## config.mk

```make
export PLATFORM = asap7
export DESIGN_NAME = chunker
export DESIGN_NICKNAME = d
export VERILOG_FILES = /design/src/rtl/chunker.sv
export SDC_FILE = /design/constraint.sdc
export NUM_CORES = 1
export LEC_CHECK = 0
export BUFFER_PORTS_ARGS = -buffer_cell BUFx2_ASAP7_75t_R
export CORE_ASPECT_RATIO = 1.2
export CORE_MARGIN = 0.5
export CORE_UTILIZATION = 28
export CORNER = BC
export DETAILED_ROUTE_END_ITERATION = 10
export SLEW_MARGIN = 20
export SYNTH_ARGS = -nofsm -noshare
export SYNTH_HDL_FRONTEND = slang
export SYNTH_SLANG_ARGS = --single-unit
```

## constraint.sdc

```tcl
# times in ps, capacitances in fF
create_clock -name clk -period 380 [get_ports clk]
set_clock_uncertainty 15 [all_clocks]
set_input_delay 76 -clock clk [delete_from_list [all_inputs] [get_ports clk]]
set_output_delay 76 -clock clk [all_outputs]
set_load 1 [all_outputs]
```

## src/rtl/chunker.sv

```systemverilog
// Parallel-to-chunk serializer: captures an L-bit word on a strobe and emits it
// as L/M registered M-bit chunks, most significant chunk first, with a valid flag.
module chunker #(
    parameter int L = 8,
    parameter int M = 2
) (
    input  logic         clk,
    input  logic         reset,
    input  logic [L-1:0] data_in,
    input  logic         strobe,
    output logic [M-1:0] q,
    output logic         valid
);

    localparam int NR = L / M;
    localparam int CW = (NR > 1) ? $clog2(NR) : 1;
    localparam logic [CW-1:0] LAST_IDX = CW'(NR - 1);

    generate
        if (M < 1 || M > L || (L % M) != 0) begin : g_bad_params
            $error("chunker: L must be a positive multiple of M with 1 <= M <= L");
        end
    endgenerate

    typedef enum logic {
        IDLE,
        SHIFT
    } state_t;

    state_t         state_q, state_d;
    logic [L-1:0]   shreg_q, shreg_d;
    logic [CW-1:0]  cnt_q,   cnt_d;
    logic [M-1:0]   q_q,     q_d;
    logic           valid_q, valid_d;

    // The shift register holds only the chunks not yet presented, top-aligned,
    // so the next chunk is always its top M bits.
    always_comb begin
        // NOTE: every next-state value gets a default first so no path leaves
        // one unassigned, which would otherwise infer a latch.
        state_d = state_q;
        shreg_d = shreg_q;
        cnt_d   = cnt_q;
        q_d     = q_q;
        valid_d = valid_q;

        if (strobe) begin
            shreg_d = data_in << M;
            q_d     = data_in[L-1 -: M];
            valid_d = 1'b1;
            cnt_d   = '0;
            state_d = SHIFT;
        end else begin
            unique case (state_q)
                IDLE: begin
                    q_d     = '0;
                    valid_d = 1'b0;
                end
                SHIFT: begin
                    if (cnt_q != LAST_IDX) begin
                        cnt_d   = cnt_q + 1'b1;
                        q_d     = shreg_q[L-1 -: M];
                        shreg_d = shreg_q << M;
                    end else begin
                        state_d = IDLE;
                        q_d     = '0;
                        valid_d = 1'b0;
                    end
                end
                default: state_d = IDLE;
            endcase
        end
    end

    always_ff @(posedge clk or negedge reset) begin
        if (!reset) begin
            state_q <= IDLE;
            shreg_q <= '0;
            cnt_q   <= '0;
            q_q     <= '0;
            valid_q <= 1'b0;
        end else begin
            // NOTE: non-blocking assignments so every register samples the
            // pre-edge values, independent of statement order.
            state_q <= state_d;
            shreg_q <= shreg_d;
            cnt_q   <= cnt_d;
            q_q     <= q_d;
            valid_q <= valid_d;
        end
    end

    assign q     = q_q;
    assign valid = valid_q;

endmodule

```

Word level (Yosys, flattened, before mapping)
Index checks and enable logic that the tools add are counted.
Word-level totals
  register bits after elaboration: 14
  bits in latches: 0
  RAM bits: 0
  bits in read-only memories: 0
  input port bits: 11
  output and inout port bits: 3
  word-level logic and storage cells: 27
  memories kept: 0
Operators by class
  add/sub/neg operators: 1
  multiply operators: 0
  divide/modulo/power cells: 0
  order comparisons: 0
  equal/unequal tests: 2
  shifts and indexed selects: 0
  muxes and demuxes: 15
  bitwise gates (word level): 1
  reduce and logical (&&, ||, !) cells: 3
Operators with widths (number)
  8-bit 2-to-1 mux: 3
  2-bit 2-to-1 mux: 5
  1-bit 2-to-1 mux: 5
  2-bit case mux with 2 select lines: 1
  2-bit nonzero test: 2
  3-bit != test (second input constant): 1
  2-bit by 1-bit adder with 2-bit output (second input constant): 1
  2-bit != test (second input constant): 1
  1-bit case mux with 2 select lines: 1
  2-bit AND reduction: 1
  1-bit NOT: 1

Logic depth before layout (Yosys ltp)
Gate-level depths: netlist of the first run.
  word-level depth: 4
  mapped depth: 4

Worst setup path before layout of the first run
OpenSTA, ideal clock, no wires.
  path kind: input port to flip-flop
  start: in strobe
  end: reg shreg_q[5]
  library setup time: 15.4 ps
  data arrival time: 133.0 ps
  required time: 349.6 ps
  path slack: 216.6 ps
  stages on the path: 4
  path buffers: 1
  path through: BUFx6f INVx6 OA211x2 AOI221x1
Between the ends
  cells in the longest elaborated chain, start to end: 2
  elaborated cells on any way between the ends: 4
Ends and longest elaborated chain
  from (decl): line 10  | input logic strobe,
  2-bit nonzero test (no source line)
  2-bit AND reduction (no source line)
  to (signal assigned): line 86  | shreg_q <= shreg_d;
  to (decl): line 31  | logic [L-1:0] shreg_q, shreg_d;
Several ways; a longest one is shown, not always the timed one.
A chain may end at the register's enable or synchronous reset.

Final worst setup path of the first run
  start: reg valid_q, in the netlist valid
  end: out valid
RTL lines
  from (decl): line 34  | logic valid_q, valid_d;
  from (signal assigned): line 89  | valid_q <= valid_d;
  to (decl): line 12  | output logic valid
No word-level cell between the ends.

==> results of run 1 <==
## stage by stage
stage	total power [W]	area, sq um	setup slack (ps)
final	0.0000976	11.5	196
after global routing	0.000101	11.5	191
after CTS	0.0000988	11.5	195
after detailed placement	0.0000737	11.2	186
after global placement	0.0000735	11.2	188
after floorplan	0.0000682	9.32	217
## cell families (layout without fill, tap and decap cells)
kind of cell	Yosys count	in the layout
simple gates	16	16
other cells	1	12
compound gates	14	14
flops	12	12
buf+inv	11	24
## state kept, by name, summed over array words and instances, names as in the netlist
name     flops
shreg_q      6
cnt_q        2
q            2
state_q      1
valid        1
## critical path: cells and delay by family, from the launching register on
kind,cells,cell delay (ps)
buffers and inverters,2,24
DFF,1,40
## path summary, 6_finish.rpt
path / from / endpoint / slack [ps] / depth (start not counted)
max: valid / valid / 196 / 2
min: reset / cnt_q[1] / 32 / 1
max reg2reg: cnt_q[0] / shreg_q[5] / 235 / 3
min reg2reg: valid / valid / 33 / 2
max in group asynchronous: reset / shreg_q[3] / 308 / 1
min in group clk: valid / valid / 33 / 2
## cells in the final DEF (no fill, tap or decap)
cell type     n
BUFx2        16
DFFASRHQNx1  12
TIEHIx1      12
INVx1         7
NOR2x1        5
AO22x1        4
AND2x2        4
OA211x2       4
AOI221x1      4
NOR2x2        2
NAND2x1       2
INVx6         1
OR2x2         1
AO21x1        1
OR3x1         1
AND3x1        1
OA21x2        1
## power by group
group	internal [W]	switching [W]	leakage, nW
logic	0.0000109	0.0000114	2.96
clock network	0.0000107	0.0000145	0.130
registers	0.0000457	0.00000442	1.42
total	0.0000673	0.0000303	4.51
## area by class of cell
class / count / area, sq um
clock buffers: 3 / 0.219
fillers: 160 / 18.7
inverters: 8 / 0.423
multi-input cells: 30 / 3.51
flip-flops and latches: 12 / 4.55
well taps: 44 / 1.28
tie cells: 12 / 0.525
repair buffers: 13 / 0.948
## metal layers
| layer | share of wire | track usage | vias up |
|---|---|---|---|
| M1 | - | - | 218 |
| M2 | 0.42 | 0.0987 | 310 |
| M3 | 0.47 | 0.0783 | 22 |
| M4 | 0.090 | 0.0284 | 4 |
| M5 | 0.015 | 0.00699 | 0 |
| M6 | 0 | 0 | 0 |
| M7 | 0 | 0 | - |
==> metrics.txt, run 1 <==
area share of xor/xnor cells in the synthesized design=0; maximum ir drop on the vdd rail=between 3 and 4 mV; area share of the largest cell type after synthesis=0.515; dominant register cell in the synthesized netlist=DFFASRHQNx1; Slew Limit Headroom=0.811; maximum number of pins on one net before global-route repair=16; Setup crit end kind=output pin; total vias in the final route=554; length of routed M4 wiring=12 um; first drt pass iteration count=2; number of register bits inferred by synthesis=12; power per cell area=8510 nW/um^2; clock tree buffer depth=2; cell type with the largest total area after synthesis=DFFASRHQNx1; die height=7.15 um; final net count=91; share of post-route cells with drive strength above 1=0.372; number of buffers inserted by hold repair at cts=0; M3 WL=between 60 and 70 um; transition time at the pin with the least slew margin=60.5 ps; distinct cell type count after synthesis=19; post-route insts no fill=122; CP Max Fanout=2; Remaining Overflow, GRT=0; number of global-route vias before repair=532; DR WL/cell=between 1 and 1.5 um; wire length reported by the detailed router=133 um; Crit path required time=289 ps; routed length on M2=between 50 and 60 um; kind of path behind the tightest hold check=input pin to async pin; diode count=0; Simple-Gate Fraction of Synth Area=0.172; site row count=22; leading post-synthesis cells by instance count=DFFASRHQNx1 (12), INVx1 (7), NOR2x1 (5); utilization after layout=0.380; # clock sinks=12; Root Buffer=BUFx2; placed insts=119; startpoint type of the worst setup path=flip-flop; final hold violation count=0; count of synthesis-stage warnings from yosys=1; reported leakage power=approximately 4.5 nW; combinational family with the most area after synthesis=compound AO/OA/AOI/OAI gates; effective utilization at floorplan=0.293; post-route DRC violation count=0; most frequently used cell type in the post-synthesis netlist=DFFASRHQNx1; setup repair bufs after CTS=0; setup repair after global routing missed its margin=no; DRT antenna net count=0; max-slew violations=0; accumulated negative setup slack=0 ps; synthesized-area fraction occupied by adder cells=0; async set-or-reset flop fraction in the synthesized netlist=1.00; Worst Path Arrival=93 ps; number of failing setup endpoints in the final timing report=0; crit path cell chain=INVx1 -> BUFx2; Max Freq=~5.4 GHz; Slowest cell on crit path=DFFASRHQNx1; synth-to-layout area growth=29.7%; cell area after technology mapping=8.84 sq um; result of the run=complete, no violations; Clock Latency Late Sink=29 ps; maximum capacitance violations=0; DRC marker count from the first detailed-route iteration=2; Core Footprint=30.2 sq um; synthesized area per cell=around 0.16 sq um; critical path class=flip-flop to output pin; count of buffers inserted at the top-level ports=13; routability congestion estimate from global placement=0.471; register area share after synthesis=0.515; top cells by area, synth=DFFASRHQNx1 (51%), AOI221x1 (9.2%), AO22x1 (5.9%); global-route wire length before repair=approximately 230 um; top-level I/O count=14; clock buffer count from CTS=3; clock transition at the registers of the reported paths=15 ps; post-cts repair resize count=0; max incr delay on CP=roughly 40 ps; Period Utilization, post-route=0.484; final critical-path required period=184 ps; GRT Resource Usage Total=0.0429; number of cells produced by synthesis=54; H-tree levels=1; fraction of the mapped netlist area in compound gates=0.226; HPWL after detailed placement=98.4 um; Hold Slack=32.2 ps; die width=approximately 6.1 um; clock tree from TritonCTS=done; via density per instance=4.54; die area=43.8 sq um
Power figures use the tool's default switching activity.
==> run 2, diff against run 1 <==
==> constraint.sdc (replaced) <==
# times in ps, capacitances in fF
create_clock -name clk -period 165 [get_ports clk]
set_clock_uncertainty 15 [all_clocks]
set_input_delay 33 -clock clk [delete_from_list [all_inputs] [get_ports clk]]
set_output_delay 33 -clock clk [all_outputs]
set_load 1 [all_outputs]
==> run 2 against run 1 <==
  * The run now ends with negative hold slack unresolved
  * Utilization grew 1.5 points
  * Sequential share of layout area shrank 1.5 points
  * Sequential power grew 130%
  * Worst hold slack lost 32 ps
  * Clock power grew 130%
  * Worst setup slack lost 180 ps
  * Largest power group unchanged
  * Highest routed layer unchanged
==> metrics.txt, run 2 (synthesis gave the netlist of run 1 again) <==
Slew Limit Headroom=0.811 (about the same); HPWL after detailed placement=99.4 um (was 98.4 um); critical path class=flip-flop to flip-flop (was flip-flop to output pin); maximum number of pins on one net before global-route repair=15 (was 16); Root Buffer=BUFx2 (unchanged); die area=43.8 sq um (unchanged); GRT Resource Usage Total=0.0460 (was 0.0429); # clock sinks=12 (unchanged); Largest register FFs=6 (unchanged); Worst Path Arrival=146 ps (was 93 ps); setup repair after global routing missed its margin=no (unchanged); site row count=22 (unchanged); accumulated negative setup slack=0 ps (unchanged); Max Freq=6.86 GHz; number of failing setup endpoints in the final timing report=0 (unchanged); clock buffer count from CTS=3 (unchanged); first drt pass iteration count=2 (unchanged); Hold Slack=-0.0905 ps (was 32.2 ps); total vias in the final route=574 (was 554); power per cell area=19200 nW/um^2 (was 8510 nW/um^2); Period Utilization, post-route=0.883; CP Max Fanout=7 (was 2); transition time at the pin with the least slew margin=60.4 ps (was 60.5 ps); Setup crit end kind=flip-flop (was output pin); area used by sequential logic in the layout=4.55 sq um (unchanged); Crit path required time=165 ps (was 289 ps); post-route DRC violation count=0 (unchanged); routability congestion estimate from global placement=0.471 (about the same); overall power=0.000229 W (was 0.0000976 W); die height=7.15 um (unchanged); top-level I/O count=14 (unchanged); result of the run=finished with violations (was complete, no violations); final hold violation count=1 (was 0); synth-to-layout area growth=34.8% (was 29.7%); clock tree from TritonCTS=done (unchanged); clock tree buffer depth=2 (unchanged); number of global-route vias before repair=568 (was 532); Remaining Overflow, GRT=0 (unchanged); H-tree levels=1 (unchanged); combined area of the multi-input logic cells=3.51 sq um (unchanged); Largest Register=shreg_q (unchanged); filler cell count=160 (unchanged); wire length reported by the detailed router=137 um (was 133 um); diode count=0 (unchanged); max-slew violations=0 (unchanged); failing checks=negative hold slack; die width=6.13 um (unchanged); Core Footprint=30.2 sq um (unchanged); effective utilization at floorplan=0.293 (unchanged); commonest cells after routing, fill and taps aside=BUFx2 (21), DFFASRHQNx1 (12), TIEHIx1 (12), INVx1 (7), NOR2x1 (5) (was BUFx2 (16), DFFASRHQNx1 (12), TIEHIx1 (12), INVx1 (7), NOR2x1 (5)); post-cts repair resize count=0 (unchanged); DR WL/cell=1.07 um (was 1.09 um); final net count=97 (was 91); most common library cell in the layout ignoring fill and taps=BUFx2 (unchanged); via density per instance=4.48 (was 4.54); final critical-path required period=146 ps; DRT antenna net count=0 (unchanged); Clock Latency Late Sink=30 ps (was 29 ps); reported leakage power=4.79 nW (was 4.51 nW); startpoint type of the worst setup path=flip-flop (unchanged); count of buffers inserted at the top-level ports=13 (unchanged); maximum capacitance violations=0 (unchanged); global-route wire length before repair=241 um (was 229 um); DRC marker count from the first detailed-route iteration=21 (was 2); share of post-route cells with drive strength above 1=0.417 (was 0.372); clock transition at the registers of the reported paths=16 ps (was 15 ps); kind of path behind the tightest hold check=input pin to async pin (unchanged); maximum ir drop on the vdd rail=5.93 mV (was 3.10 mV)
==> run 2: cell count changes in the layout (fill, tap and decap cells not counted), sizes merged <==
cell  previous run  this run
BUF             16        22
==> run 2: stage by stage <==
step | cell area (sq um) | worst slack (ps) | hold WS, ps | util | instances
floorplan | 9.32 | 28.3 | 1.10 | - | 65
global route | 11.9 | 15.8 | 1.67 | 0.395 | 128
detailed placement | 11.3 | 23.5 | 22.3 | 0.376 | 120
CTS | 11.8 | 20.3 | 0.252 | 0.390 | 126
global placement | 11.3 | 24.5 | 22.5 | 0.376 | 120
finish | 11.9 | 19.3 | -0.0905 | 0.395 | 128
==> run 2: area by class of cell <==
cell class              instances  share of cell area
tie cells                      12              0.0441
flip-flops and latches         12               0.382
repair buffers                 19               0.118
inverters                       8              0.0355
multi-input cells              30               0.295
clock buffers                   3              0.0184
well taps                      44               0.108
==> run 2: timing repair <==
action                                  4_1_cts  5_1_grt
setup buffers                                 0        0
endpoints found under the setup margin        0        0
hold buffers                                  3        2
endpoints found under the hold margin        14        2
==> run 2: critical path: stages, from the launching register on <==
cell and delay (ps):
DFFASRHQNx1 56, NOR2x2 21, OA211x2 27, AOI221x1 11
==> run 2: metal layers <==
metal / wire length (um) / share of wire / vias to the layer above / global-route usage
M7: 0 / 0 / - / 0
M6: 0 / 0 / 0 / 0
M5: 3 / 0.022 / 0 / 0.0220
M4: 10 / 0.073 / 7 / 0.0162
M3: 65 / 0.47 / 28 / 0.0864
M2: 57 / 0.42 / 309 / 0.102
M1: - / - / 230 / -
==> run 2: power by group <==
part | leakage, nW | total [W] | internal [W] | switching (W)
registers | 1.42 | 0.000115 | 0.000105 | 0.0000102
clock network | 0.130 | 0.0000585 | 0.0000246 | 0.0000339
logic | 3.24 | 0.0000547 | 0.0000276 | 0.0000272
total | 4.79 | 0.000229 | 0.000157 | 0.0000713
==> run 2: path summary, 6_finish.rpt <==
check / slack, ps / end / from / depth (start not counted)
max: 19 / shreg_q[7] / cnt_q[0] / 3
min: -0.09 / shreg_q[6] / reset / 2
max reg2reg: 19 / shreg_q[7] / cnt_q[0] / 3
min reg2reg: 33 / valid / valid / 2
max in group asynchronous: 124 / shreg_q[7] / reset / 2
min in group clk: 3 / shreg_q[4] / data_in[2] / 3
==> run 3, diff against run 2 <==
--- a/config.mk
+++ b/config.mk
@@ -5,12 +5,12 @@
 export SDC_FILE = /design/constraint.sdc
 export NUM_CORES = 1
 export LEC_CHECK = 0
-export BUFFER_PORTS_ARGS = -buffer_cell BUFx2_ASAP7_75t_R
 export CORE_ASPECT_RATIO = 1.2
 export CORE_MARGIN = 0.5
 export CORE_UTILIZATION = 28
 export CORNER = BC
 export DETAILED_ROUTE_END_ITERATION = 10
+export DONT_BUFFER_PORTS = 1
 export SLEW_MARGIN = 20
 export SYNTH_ARGS = -nofsm -noshare
 export SYNTH_HDL_FRONTEND = slang
==> run 3 against run 2 <==
  * The run now ends clean
  * Worst setup slack worse by 11 ps
  * Largest cell class unchanged
  * Global-route usage unchanged
  * Critical endpoint is now q[1]
  * Die area unchanged
  * Via count up 1.9%
  * Final cell count down 3.1%
  * Worst hold slack better by 0.71 ps
  * Sequential power about the same
  * Power down 1.1%
  * Wire length down 1.5%
  * Flip-flop and latch count unchanged
==> metrics.txt, run 3 (synthesis gave the netlist of run 1 again) <==
result of the run=complete, no violations (was finished with violations); routed length on M2=55 um (was 57 um); post-route DRC violation count=0 (unchanged); accumulated negative setup slack=0 ps (unchanged); Crit path required time=166 ps (was 165 ps); effective utilization at floorplan=0.293 (unchanged); wire length reported by the detailed router=135 um (was 137 um); synth-to-layout area growth=31.4% (was 34.8%); Max Freq=6.36 GHz (was 6.86 GHz); internal power component=0.000155 W (was 0.000157 W); setup repair bufs after CTS=0 (unchanged); total vias in the final route=585 (was 574); crit path to=q[1] (was shreg_q[7]); Period Utilization, post-route=0.952 (was 0.883); H-tree levels=1 (unchanged); switching fraction of total power=0.313 (was 0.312); max-slew violations=0 (unchanged); Gate power share=0.231 (was 0.239); count of buffers inserted at the top-level ports=0 (was 13); Largest register FFs=6 (unchanged); r2r worst-path depth=4 (was 3); Setup crit end kind=flip-flop (unchanged); filler cell count=145 (was 160); die height=7.15 um (unchanged); diode count=0 (unchanged); worst reg-to-reg setup slack=8 ps (was 19 ps); number of global-route vias before repair=590 (was 568); Remaining Overflow, GRT=0 (unchanged); sw power=0.0000707 W (was 0.0000713 W); number of buffers inserted by hold repair at cts=15 (was 3); clock buffer count from CTS=3 (unchanged); M3 WL=62 um (was 65 um); number of failing setup endpoints in the final timing report=0 (unchanged); part of the total power dissipated in sequential elements=0.511 (was 0.505); logic depth of the worst setup path including buffers=4 (was 3); Worst Path Arrival=159 ps (was 146 ps); DRC marker count from the first detailed-route iteration=22 (was 21); DRT antenna net count=0 (unchanged); global-route wire length before repair=242 um (was 241 um); Core Footprint=30.2 sq um (unchanged); final hold violation count=0 (was 1); RR Startpoint=cnt_q[0] (unchanged); most common library cell in the layout ignoring fill and taps=BUFx2 (unchanged); fraction of power consumed by the clock network=0.258 (was 0.256); critical path class=flip-flop to flip-flop (unchanged); startpoint type of the worst setup path=flip-flop (unchanged); largest delay contributor family on the critical path=flip-flops (unchanged); DR WL/cell=1.09 um (was 1.07 um); CP Max Fanout=7 (unchanged); via density per instance=4.72 (was 4.48); clock tree buffer depth=2 (unchanged); final critical-path required period=157 ps (was 146 ps); die area=43.8 sq um (unchanged); final net count=93 (was 97); clock transition at the registers of the reported paths=15 ps (was 16 ps); top-level I/O count=14 (unchanged); setup slack after placement=23.1 ps (was 23.5 ps); power per cell area=19500 nW/um^2 (was 19200 nW/um^2); maximum number of pins on one net before global-route repair=16 (was 15); maximum ir drop on the vdd rail=6.16 mV (was 5.93 mV); GRT Resource Usage Total=0.0460 (unchanged); # clock sinks=12 (unchanged); Largest Register=shreg_q (unchanged); die width=6.13 um (unchanged); post-route insts no fill=124 (was 128); commonest cells after routing, fill and taps aside=BUFx2 (18), DFFASRHQNx1 (12), TIEHIx1 (12), INVx1 (7), NOR2x1 (5) (was BUFx2 (21), DFFASRHQNx1 (12), TIEHIx1 (12), INVx1 (7), NOR2x1 (5)); crit path cell chain=NOR2x2 -> NOR2x2 -> AO22x1 -> BUFx2 (was NOR2x2 -> OA211x2 -> AOI221x1); length of routed M4 wiring=13 um (was 10 um); Slowest cell on crit path=DFFASRHQNx1 (unchanged); Clock Latency Late Sink=29 ps (was 30 ps); HPWL after detailed placement=93 um (was 99.4 um); post-cts repair resize count=0 (unchanged); Root Buffer=BUFx2 (unchanged); max incr delay on CP=56 ps (about the same); setup repair after global routing missed its margin=no (unchanged); clock tree from TritonCTS=done (unchanged); first drt pass iteration count=2 (unchanged); share of post-route cells with drive strength above 1=0.388 (was 0.417); overall power=0.000226 W (was 0.000229 W); minimum setup slack in the final design=7.85 ps (was 19.3 ps); maximum capacitance violations=0 (unchanged); launch point of the worst path=cnt_q[0] (unchanged); reported leakage power=4.56 nW (was 4.79 nW); site row count=22 (unchanged); Top cell by count, worst path=NOR2x2; Slew Limit Headroom=0.815 (was 0.811); placed insts=106 (was 120); buffers plus inverters on the worst setup path=1 (was 0); endpoint of the worst register-to-register path=q[1] (was shreg_q[7]); transition time at the pin with the least slew margin=59.2 ps (was 60.4 ps); kind of path behind the tightest hold check=input pin to async pin (unchanged); routability congestion estimate from global placement=0.483 (was 0.471)
[run 3: changes by cell type in the layout (fill, tap and decap cells not counted), sizes merged]
cell	before	now
BUF	22	18
[run 3: how the worst min path moves through the flow]
stage,start,endpoint,slack (ps),cells past startpoint
floorplan,reset,cnt_q[0],1,0
global placement,reset,shreg_q[6],1,0
detailed placement,reset,q[0],1,0
CTS,reset,q[0],0.5,2
global route,reset,q[0],1,2
finish,reset,q[0],0.6,2
[run 3: area by class of cell]
type / instances / area [sq um] / area share
Inverter: 8 / 0.423 / 0.0364
Multi-Input combinational cell: 30 / 3.51 / 0.303
Clock buffer: 3 / 0.219 / 0.0188
Timing Repair Buffer: 15 / 1.09 / 0.0942
Tie cell: 12 / 0.525 / 0.0452
Tap cell: 44 / 1.28 / 0.111
Sequential cell: 12 / 4.55 / 0.392
[run 3: power by group through the flow]
stage	Sequential [W]	Combinational, W	Clock, W
floorplan	0.000115	0.0000421	0
global placement	0.000118	0.0000374	0
detailed placement	0.000118	0.0000377	0
CTS	0.000116	0.0000524	0.0000606
global route	0.000116	0.0000553	0.0000634
finish	0.000116	0.0000522	0.0000583
[run 3: routing by layer]
layer  vias to the layer above  track usage  part of all wire
M2                         318        0.103              0.41
M7                           -            0                 0
M1                         222            -                 -
M3                          39       0.0842              0.46
M4                           6       0.0244             0.096
M6                           0            0                 0
M5                           0       0.0160             0.022
[run 3: metrics by stage]
step                area (sq um)   util  hold WS [ps]
floorplan                   9.32      -          1.10
global placement            10.3  0.341          1.35
detailed placement          10.3  0.341          1.37
CTS                         11.6  0.385         0.484
global route                11.6  0.385          1.18
finish                      11.6  0.385         0.618
